$ cat config.mk
export PLATFORM = asap7
export DESIGN_NAME = m_cond_issue
export DESIGN_NICKNAME = d
export VERILOG_FILES = /design/src/rtl/m_cond_issue.sv
export SDC_FILE = /design/constraint.sdc
export NUM_CORES = 1
export LEC_CHECK = 0
export BUFFER_PORTS_ARGS = -buffer_cell BUFx4_ASAP7_75t_R
export CORE_MARGIN = 1.5
export CORE_UTILIZATION = 52
export CORNER = WC
export DETAILED_ROUTE_END_ITERATION = 12
export PLACE_DENSITY = 0.76
export SYNTH_ARGS = -nofsm -noshare
export SYNTH_HDL_FRONTEND = slang
export SYNTH_SLANG_ARGS = --single-unit
$ cat constraint.sdc
# times in ps, capacitances in fF
create_clock -name clk -period 770 [get_ports clk]
set_input_delay 77 -clock clk [delete_from_list [all_inputs] [get_ports clk]]
set_output_delay 77 -clock clk [all_outputs]
set_load 0.5 [all_outputs]
$ cat src/rtl/m_cond_issue.sv
// Issue sequencer: a 2-entry instruction FIFO whose head is checked against NZCV.
// Passing heads go to execute, failing heads are squashed, and conditional heads wait on pending flag writes.
package m_cond_issue_pkg;
    typedef enum logic [2:0] {
        K_ALU    = 3'd0,
        K_MUL    = 3'd1,
        K_LDST   = 3'd2,
        K_BRANCH = 3'd3,
        K_SYS    = 3'd4
    } e_kind;

    typedef enum logic [3:0] {
        C_EQ = 4'h0, C_NE = 4'h1, C_CS = 4'h2, C_CC = 4'h3,
        C_MI = 4'h4, C_PL = 4'h5, C_VS = 4'h6, C_VC = 4'h7,
        C_HI = 4'h8, C_LS = 4'h9, C_GE = 4'hA, C_LT = 4'hB,
        C_GT = 4'hC, C_LE = 4'hD, C_AL = 4'hE, C_NV = 4'hF
    } e_cond;
endpackage

module m_cond_issue
    import m_cond_issue_pkg::*;
#(
    parameter int unsigned MAX_PENDING = 3
) (
    input  logic        clk,
    input  logic        reset,
    input  logic        in_valid,
    output logic        in_ready,
    input  logic [31:0] in_instruction,
    input  e_kind       in_kind,
    input  e_cond       in_cond,
    input  logic        in_sets_flags,
    output logic        out_valid,
    input  logic        out_ready,
    output logic [31:0] out_instruction,
    output e_kind       out_kind,
    output logic        out_squash,
    input  logic        flags_wr_valid,
    input  logic [3:0]  flags_wr,
    input  logic        flush,
    output logic [3:0]  flags
);
    localparam int PW = 3;
    localparam logic [PW-1:0] MAXP = PW'(MAX_PENDING);

    typedef struct packed {
        logic [31:0] instr;
        e_kind       kind;
        e_cond       cond;
        logic        sets_flags;
    } entry_t;

    entry_t          r_mem [2];
    logic            r_rd;
    logic            r_wr;
    logic [1:0]      r_count;
    logic [PW-1:0]   r_pending;
    logic [3:0]      r_flags;

    entry_t          w_head;
    logic            w_nonempty;
    logic            w_uncond;
    logic            w_wait;
    logic            w_eval;
    logic            w_pass;
    logic            w_block;
    logic            w_push;
    logic            w_pop;
    logic            w_inc;

    // Flags are packed {N,Z,C,V}.
    function automatic logic cond_pass(input e_cond c, input logic [3:0] f);
        logic n, z, cf, v;
        {n, z, cf, v} = f;
        case (c)
            C_EQ:    cond_pass = z;
            C_NE:    cond_pass = !z;
            C_CS:    cond_pass = cf;
            C_CC:    cond_pass = !cf;
            C_MI:    cond_pass = n;
            C_PL:    cond_pass = !n;
            C_VS:    cond_pass = v;
            C_VC:    cond_pass = !v;
            C_HI:    cond_pass = cf && !z;
            C_LS:    cond_pass = !cf || z;
            C_GE:    cond_pass = (n == v);
            C_LT:    cond_pass = (n != v);
            C_GT:    cond_pass = !z && (n == v);
            C_LE:    cond_pass = z || (n != v);
            default: cond_pass = 1'b1;
        endcase
    endfunction

    assign w_head     = r_mem[r_rd];
    assign w_nonempty = (r_count != 2'd0);
    assign w_uncond   = (w_head.cond == C_AL) || (w_head.cond == C_NV);
    assign w_wait     = w_nonempty &&
                        ((!w_uncond && (r_pending != '0)) ||
                         (w_head.sets_flags && (r_pending == MAXP)));
    assign w_eval     = w_nonempty && !w_wait;
    assign w_pass     = cond_pass(w_head.cond, r_flags);
    assign w_block    = reset || flush;

    assign out_valid       = w_eval && w_pass && !w_block;
    assign out_squash      = w_eval && !w_pass && !w_block;
    assign out_instruction = w_nonempty ? w_head.instr : 32'h0;
    assign out_kind        = w_nonempty ? w_head.kind : K_ALU;
    assign in_ready        = !reset && !flush && (r_count != 2'd2);
    assign flags           = r_flags;

    assign w_push = in_valid && in_ready;
    assign w_pop  = (out_valid && out_ready) || out_squash;
    assign w_inc  = out_valid && out_ready && w_head.sets_flags;

    always_ff @(posedge clk) begin
        if (reset) begin
            r_count   <= 2'd0;
            r_rd      <= 1'b0;
            r_wr      <= 1'b0;
            r_pending <= '0;
            r_flags   <= 4'b0000;
        end else begin
            if (flags_wr_valid) begin
                r_flags <= flags_wr;
            end
            // A write-back with nothing outstanding saturates at zero.
            if (w_inc && !flags_wr_valid) begin
                r_pending <= r_pending + PW'(1);
            end else if (!w_inc && flags_wr_valid && (r_pending != '0)) begin
                r_pending <= r_pending - PW'(1);
            end
            if (flush) begin
                r_count <= 2'd0;
                r_rd    <= 1'b0;
                r_wr    <= 1'b0;
            end else begin
                if (w_push) r_wr <= ~r_wr;
                if (w_pop)  r_rd <= ~r_rd;
                r_count <= r_count + {1'b0, w_push} - {1'b0, w_pop};
            end
        end
    end

    always_ff @(posedge clk) begin
        if (w_push) begin
            r_mem[r_wr] <= '{instr: in_instruction, kind: in_kind,
                             cond: in_cond, sets_flags: in_sets_flags};
        end
    end
endmodule

==> results.toml, run 1 <==
[clock_network]
root_buffer = "BUFx4"
cts-htree-levels = 3
numClockSinks = 92
path_clk_slew_ps = 40
ctsHoldBuffers = 0
ctsResizeCount = 0
cts_buffers = 9
postCtsSetupBuffers = 0
cts_tree = "built"
cts_buffer_depth = 2
clkLatencyLatePin_ps = 94

[worst_setup_path]
worstPathRequired_ps = 693
r2r-end = "r_pending[1]"
r2r_slack_ps = 138
critPathKind = "reg -> out"
cp.arrival_ps = 615
cp_max_fo = 16
cp-start-kind = "register"
reg2reg_depth = 10
cp-end-kind = "output pin"
crit_end = "out_valid"

[global_routing]
gr-usage-m3_pct = 13.14
grt_max_degree = 82
grt.m2_usage_pct = 15.41
grt_pass1_wl_microns = 1931
overflow = 0
busiest_layer = "M2"
grt_usage_pct = 7.036
grt_use_m4_pct = 2.843
grt_pass1_vias = 4178

[job]
drv_cap = 0

[power]
clock_power_share_pct = 18.4
p_seq_share_pct = 51.6
switching_share_pct = 29.04
comb_power_share_pct = 29.9
vdd_ir_drop_max_mv = 1.506
power.switching_mw = 0.09271
intPower_mw = 0.2255
power.density_nw_per_um2 = 4227
leakage_nw = 969.4
power_mw = 0.3192

[detailed_routing]
via_count = 4436
ant_nets = 0
drtIter0Drc = 147
post-route-drc-count = 0
vias_per_cell = 6.601
wl_per_cell_microns = 1.763
first_pass_iters = 4
totalWireLength_microns = 1185

[run_status]
status = "complete, no violations"

[yosys]
synth_seq_cells = 92
syn_avg_cell_area_sq_um = 0.1223
yosysWarningCount = 1
yosysUniqueCellTypes = 30
synth_cells = 549
ys_seq_area_share_pct = 39.94
syn_area_sq_um = 67.17
synth_fp_nets = 600

[timing]
grt_setup_unrepaired = "no"
setup_violations = 0
final.setup.tns_ps = 0
hold_viol = 0
relSlewSlack_pct = 15.98
drv_slew = 0
period_minus_slack_ps = 692.2
holdWs_ps = 22.65
finalCritPeriodShare_pct = 89.90
max_freq_mhz = 1445
clock_skew_ps = 5.614
worst_pin_slew_ps = 268.9

[floorplanning]
die_h_microns = 14.37
core_area_sq_um = 125.5
die_w_microns = 14.37
fp.dieArea_sq_um = 206.4
io_pins = 92
fp-row-count = 41
initial_utilization_pct = 53.51

[placed_design]
gp_congestion = 0.5176
port_buffers = 91
dp_cells = 656
hpwl_microns = 841.4

[hold_path]
min_path_type = "in -> reg"

[cells_and_area]
layout_commonest_cell = "BUFx4"
utilization_pct = 60.16
regArea_sq_um = 26.86
nNetsFinal = 636
area_delta_synth_final_pct = 12.44
layout_common_cells = "BUFx4 (100), AO21x1 (94), DFFHQNx1 (91)"
fill_cells = 668
drive_gt1_share_pct = 31.69
instances_no_fill = 672
multi_input_area_sq_um = 32.73
antenna_cells = 0
[state kept, by name, indices dropped and copies added (netlist names), named ones only]
signal	flops
flags	4
r_count	2
r_mem	80
r_pending	3
r_rd	1
r_wr	1
[cell type report]
class                   instances  share of cell area (%)
inverters                      52                   3.031
repair buffers                 95                   12.90
flip-flops and latches         92                   35.56
multi-input cells             335                   43.34
clock buffers                  13                   1.660
well taps                      82                   3.166
clock inverters                 3                  0.3475
[cell usage after synthesis]
master | instances | area share [%]
FAx1 | 1 | 0.30
NAND3x2 | 1 | 0.43
AND2x4 | 2 | 0.43
NOR2x1 | 84 | 11
AND3x1 | 8 | 1.0
BUFx6f | 3 | 0.65
OR3x1 | 8 | 1.0
AO31x2 | 3 | 1.0
INVx2 | 1 | 0.087
NAND2x1 | 48 | 6.3
OA211x2 | 44 | 7.6
AO33x2 | 1 | 0.22
INVx1 | 51 | 3.3
OA21x2 | 6 | 0.91
AO32x1 | 1 | 0.17
OR4x1 | 2 | 0.30
OR2x2 | 3 | 0.39
DFFHQNx1 | 92 | 40
NAND3x1 | 2 | 0.48
BUFx2 | 67 | 7.3
XNOR2x2 | 2 | 0.48
AOI221x1 | 1 | 0.30
AND2x2 | 10 | 1.3
AO21x1 | 94 | 12
AND4x1 | 2 | 0.30
AOI21x1 | 4 | 0.69
AO211x2 | 2 | 0.69
OR5x1 | 1 | 0.17
NOR3x1 | 1 | 0.24
OAI21x1 | 4 | 0.69
[per-stage QoR]
step           setup slack (ps)  area, sq um
4_1_cts                   73.80        75.52
3_3_place_gp              153.0        74.01
5_1_grt                   51.71        75.52
3_5_place_dp              147.0        74.01
2_1_floorplan             192.3        67.17
6_report                  77.79        75.52
[how the worst min path moves through the flow]
stage | from | endpoint | slack (ps) | cells after the start
2_1_floorplan | in_sets_flags | r_mem[0][0] | 90 | 1
3_3_place_gp | r_mem[1][39] | r_mem[1][39] | 106 | 2
3_5_place_dp | r_mem[1][39] | r_mem[1][39] | 106 | 2
4_1_cts | in_instruction[30] | r_mem[1][38] | 18 | 2
5_1_grt | in_instruction[22] | r_mem[1][30] | 14 | 2
6_report | in_instruction[30] | r_mem[1][38] | 23 | 2
[cell families after synthesis]
family | synth area share [%]
XOR/XNOR | 0.4775
flip-flops | 39.94
adder cells (fa/ha/maj) | 0.3039
AND/OR/NAND/NOR | 23.33
AO/OA/AOI/OAI | 24.61
buffers and inverters | 11.33
[power groups by stage]
stage          registers (mW)  logic (mW)  clock network (mW)
4_1_cts                 0.165      0.0960              0.0604
6_report                0.165      0.0956              0.0588
3_5_place_dp            0.169      0.0954                   0
2_1_floorplan           0.167      0.0825                   0
5_1_grt                 0.166       0.101              0.0637
3_3_place_gp            0.169      0.0937                   0
[layer usage]
layer,wire length [microns],vias up
M1,-,1844
M2,486,2313
M3,545,215
M4,95,64
M5,58,0
M6,0,0
M7,0,-
[critical path, stage by stage, from the launching register on]
cell and delay [ps]:
DFFHQNx3 154, AND2x4 50, AOI21x1 41, AO211x2 55
AND3x1 49, NOR3x1 30, OR3x1 64, AND2x2 39
BUFx4 38
No activity file was read; power rests on OpenSTA's default activity.
==> run 2: changes to the inputs <==
- CORE_ASPECT_RATIO: not set -> 1.25
==> run 2 against run 1 <==
  * Count of clock-buffer cells in the layout rose by 1
  * Critical endpoint unchanged
  * Power increased by 4.8%
  * Register-to-register slack got worse by 6 ps
  * Combinational power hardly changed
==> results.toml, run 2 (same netlist as run 1, synthesis figures left out) <==
[run_status]
status = "complete, no violations"

[clock_network]
ctsHoldBuffers = 0
root_buffer = "BUFx4"
cts_buffers = 9
clkLatencyLatePin_ps = 93
cts_tree = "built"
path_clk_slew_ps = 42
ctsResizeCount = 0
cts-htree-levels = 3
numClockSinks = 92
postCtsSetupBuffers = 0
cts_buffer_depth = 2

[detailed_routing]
via_count = 4397
totalWireLength_microns = 1182
drtIter0Drc = 129
vias_per_cell = 6.428
first_pass_iters = 2
wl_m4_microns = 95
m3_length_microns = 557
post-route-drc-count = 0
m2_length_microns = 469
wl_per_cell_microns = 1.728
ant_nets = 0

[worst_setup_path]
cp-start-kind = "register"
cp-end-kind = "output pin"
critPathKind = "reg -> out"
worstPathRequired_ps = 693
cp.arrival_ps = 618
cp_max_fo = 19

[power]
comb_power_share_pct = 28.5
clock_power_share_pct = 22.3
p_seq_share_pct = 49.2
vdd_ir_drop_max_mv = 1.394
power.density_nw_per_um2 = 4364
switching_share_pct = 27.58
power.switching_mw = 0.09225
leakage_nw = 993.7
intPower_mw = 0.2412

[global_routing]
grt_max_degree = 45
grt_pass1_vias = 4311
overflow = 0
grt_pass1_wl_microns = 1938
grt_usage_pct = 6.946

[cells_and_area]
antenna_cells = 0
nNetsFinal = 639
largest_reg_flops = 80
area_delta_synth_final_pct = 14.11
fin_area_sq_um = 76.65
drive_gt1_share_pct = 31.93
layout_commonest_cell = "BUFx4"
regMostFlops = "r_mem"
layout_common_cells = "BUFx4 (100), AO21x1 (94), DFFHQNx1 (91)"
fill_cells = 681

[timing]
holdWs_ps = 23.02
drv_slew = 0
setup_ws_ps = 75.48
hold_viol = 0
grt_setup_unrepaired = "no"
period_minus_slack_ps = 694.5
final.setup.tns_ps = 0
relSlewSlack_pct = 25.93
finalCritPeriodShare_pct = 90.20
clock_skew_ps = 7.038
worst_pin_slew_ps = 237.0
setup_violations = 0
max_freq_mhz = 1440

[placed_design]
gp_congestion = 0.5091
place_ws_ps = 134.5
place_area_sq_um = 74.59
port_buffers = 91
hpwl_microns = 854.5

[floorplanning]
die_w_microns = 13.17
fp-row-count = 46
fp.dieArea_sq_um = 206.8
die_h_microns = 15.71
io_pins = 92
initial_utilization_pct = 53.27
core_area_sq_um = 126.1

[hold_path]
min_path_type = "in -> reg"

[job]
drv_cap = 0
[run 2: changes by cell type in the layout (fill, tap and decap cells not counted)]
cell and delta:
BUFx10 +2, BUFx24 +1, BUFx3 +1, BUFx5 -2
BUFx6f +2, INVx3 -2, INVx5 +1, INVx6 -1
[run 2: worst paths after layout]
kind / slack (ps) / start / cells after the start / to
setup reg to reg: 132 / register / 10 / r_pending[2]
setup / recovery: 75 / register / 8 / out_valid
hold reg to reg: 107 / r_mem[1][6] / 2 / r_mem[1][6]
hold / removal: 23 / in_instruction[7] / 2 / r_mem[0][15]
[run 2: final cells by class]
type | instances | area (sq um) | area share (%)
Tap cell | 92 | 2.683 | 3.500
Sequential cell | 92 | 26.86 | 35.04
Multi-Input combinational cell | 335 | 32.73 | 42.70
Inverter | 52 | 2.289 | 2.986
Clock buffer | 14 | 1.954 | 2.549
Timing Repair Buffer | 98 | 10.03 | 13.09
Clock inverter | 1 | 0.1021 | 0.1332
[run 2: power groups by stage]
stage	clock, mW	sequential [mW]	combinational [mW]
after floorplan	0	0.167	0.0825
after global placement	0	0.169	0.0937
after detailed placement	0	0.169	0.0953
after CTS	0.0756	0.165	0.0958
after global routing	0.0789	0.166	0.101
final	0.0745	0.165	0.0954
[run 2: through the flow]
step | util [%] | power, mW | instances
2_1_floorplan | - | 0.2497 | 549
3_3_place_gp | 59.16 | 0.2626 | 669
3_5_place_dp | 59.16 | 0.2645 | 669
4_1_cts | 60.79 | 0.3362 | 684
5_1_grt | 60.79 | 0.3457 | 684
6_report | 60.79 | 0.3345 | 684
[run 2: metal layers]
layer  vias up  part of all wire [%]  track usage (%)
M6           0                     0                0
M3         188                    47            13.55
M1        1849                     -                -
M4          59                   8.0            2.936
M7           -                     0                0
M5           0                   5.0            2.745
M2        2301                    40            14.67
[run 2: worst max-delay path, stage by stage (launching register included)]
cell and delay (ps):
DFFHQNx3 160, AND2x4 52, AOI21x1 43, AO211x2 56, AND3x1 47, NOR3x1 28, OR3x1 63, AND2x2 38
BUFx4 38
==> run 3: changes to the inputs <==
==> constraint.sdc (replaced) <==
# times in ps, capacitances in fF
create_clock -name clk -period 770 [get_ports clk]
set_input_delay 231 -clock clk [delete_from_list [all_inputs] [get_ports clk]]
set_output_delay 231 -clock clk [all_outputs]
set_load 0.5 [all_outputs]
==> run 3 against run 2 <==
  * The run now ends with negative setup slack unresolved
  * Die area did not move
  * Count of clock-buffer cells in the layout fell by 1
  * Register-to-register slack improved by 5 ps
  * Wire length fell by 0.17%
  * Clock power rose by 18%
  * Hold slack improved by 83 ps
  * Sequential power barely moved
  * Clock skew fell by 0.64 ps
  * Critical path depth rose by 1
  * Highest routed layer unchanged
  * Power rose by 4.5%
==> results.toml, run 3 (same netlist as run 1, synthesis figures left out) <==
[power]
p_seq_share_pct = 47.1
comb_power_share_pct = 27.7
power_mw = 0.3495
clock_power_share_pct = 25.2
power.density_nw_per_um2 = 4484
intPower_mw = 0.2536
leakage_nw = 1023
vdd_ir_drop_max_mv = 1.740
switching_share_pct = 27.16
power.switching_mw = 0.09493

[cells_and_area]
antenna_cells = 0
layout_commonest_cell = "BUFx4"
largest_reg_flops = 80
drive_gt1_share_pct = 33.17
regMostFlops = "r_mem"
nNetsFinal = 647
instances_no_fill = 692
area_delta_synth_final_pct = 16.04
layout_common_cells = "BUFx4 (98), AO21x1 (93), DFFHQNx1 (91)"
fin_area_sq_um = 77.94

[clock_network]
clkLatencyLatePin_ps = 95
cts_buffer_depth = 2
cts_buffers = 9
path_clk_slew_ps = 42
root_buffer = "BUFx4"
cts-htree-levels = 3
cts_tree = "built"
ctsHoldBuffers = 0
numClockSinks = 92

[timing]
hold_viol = 0
setup_violations = 2
finalCritPeriodShare_pct = 104.5
grt_setup_unrepaired = "yes"
period_minus_slack_ps = 804.6
relSlewSlack_pct = 35.15
clock_skew_ps = 6.396
max_freq_mhz = 1243
setup_ws_ps = -34.65
final.setup.tns_ps = -55.47
drv_slew = 0
worst_pin_slew_ps = 207.5

[floorplanning]
core_area_sq_um = 126.1
io_pins = 92
fp-row-count = 46
die_h_microns = 15.71
initial_utilization_pct = 53.27
fp.dieArea_sq_um = 206.8
die_w_microns = 13.17

[run_status]
violations = "negative setup slack"
status = "finished with violations"

[placed_design]
place_area_sq_um = 74.65
port_buffers = 91
hpwl_microns = 854.2
dp_cells = 671
gp_congestion = 0.5127

[global_routing]
grt_pass1_wl_microns = 1942
grt_usage_pct = 7.044
grt_pass1_vias = 4257
grt_max_degree = 81
overflow = 0

[worst_setup_path]
cp-start-kind = "register"
worstPathRequired_ps = 539
cp.arrival_ps = 574
critPathKind = "reg -> out"
cp_max_fo = 5
cp-end-kind = "output pin"
r2r-end = "r_pending[1]"
r2r_slack_ps = 136
reg2reg_depth = 11

[detailed_routing]
totalWireLength_microns = 1180
wl_per_cell_microns = 1.705
vias_per_cell = 6.425
drtIter0Drc = 127
via_count = 4446
post-route-drc-count = 0
ant_nets = 0
first_pass_iters = 3

[hold_path]
hp-start = "r_mem[1][17]"
min_path_type = "reg -> reg"
hold_end = "r_mem[1][17]"
whs_path_depth = 2

[job]
drv_cap = 0
## run 3: cell types whose count changed in the layout (fill, tap and decap cells not counted), moves of 2 or more
cell,previous run,this run
BUFx10,2,0
BUFx2,4,8
BUFx24,1,3
BUFx4,100,98
BUFx4f,1,3
## run 3: worst max-delay path by stage
stage	startpoint	to	slack (ps)
3_5_place_dp	register	out_valid	44
6_report	register	out_valid	-35
3_3_place_gp	register	out_valid	52
2_1_floorplan	reset	out_valid	125
4_1_cts	register	out_valid	-37
5_1_grt	register	out_valid	-50
## run 3: worst max-delay path, stage by stage (launching register included)
cell and delay, ps:
DFFHQNx3 132, BUFx6f 42, BUFx4f 29, OAI21x1 28, AO211x2 50, AND3x1 47, NOR3x1 28, OR3x1 58
AND2x2 39, BUFx6f 24
## run 3: timing repair
item,CTS,global route
pin swaps,7,4
resized for setup,10,1
setup endpoints to repair,2,2
setup buffers,6,0
## run 3: power by group through the flow
stage	registers (mW)	logic (mW)	clock network (mW)
CTS	0.165	0.0971	0.0891
floorplan	0.167	0.0825	0
global placement	0.169	0.0939	0
finish	0.165	0.0969	0.0880
detailed placement	0.169	0.0955	0
global route	0.166	0.102	0.0922
## run 3: layer usage
metal	vias to the layer above	routed length [microns]	GRT usage, %
M1	1865	-	-
M2	2311	458	14.71
M3	202	553	13.58
M4	68	94	2.672
M5	0	73	3.529
M6	0	0	0
M7	-	0	0
## run 3: cell type report
cell class	count	area [sq um]
repair buffers	106	10.77
flip-flops and latches	92	26.86
well taps	92	2.683
multi-input cells	335	32.81
clock inverters	2	0.1895
fillers	681	48.14
clock buffers	13	2.347
inverters	52	2.289
## run 3: per-stage QoR
| stage | hold slack [ps] | util, % | setup slack [ps] |
|---|---|---|---|
| 5_1_grt | 108.5 | 61.82 | -50.44 |
| 2_1_floorplan | 102.2 | - | 124.6 |
| 4_1_cts | 106.9 | 61.81 | -36.77 |
| 6_report | 106.3 | 61.82 | -34.65 |
| 3_5_place_dp | 106.2 | 59.20 | 43.73 |
| 3_3_place_gp | 106.4 | 59.20 | 51.94 |
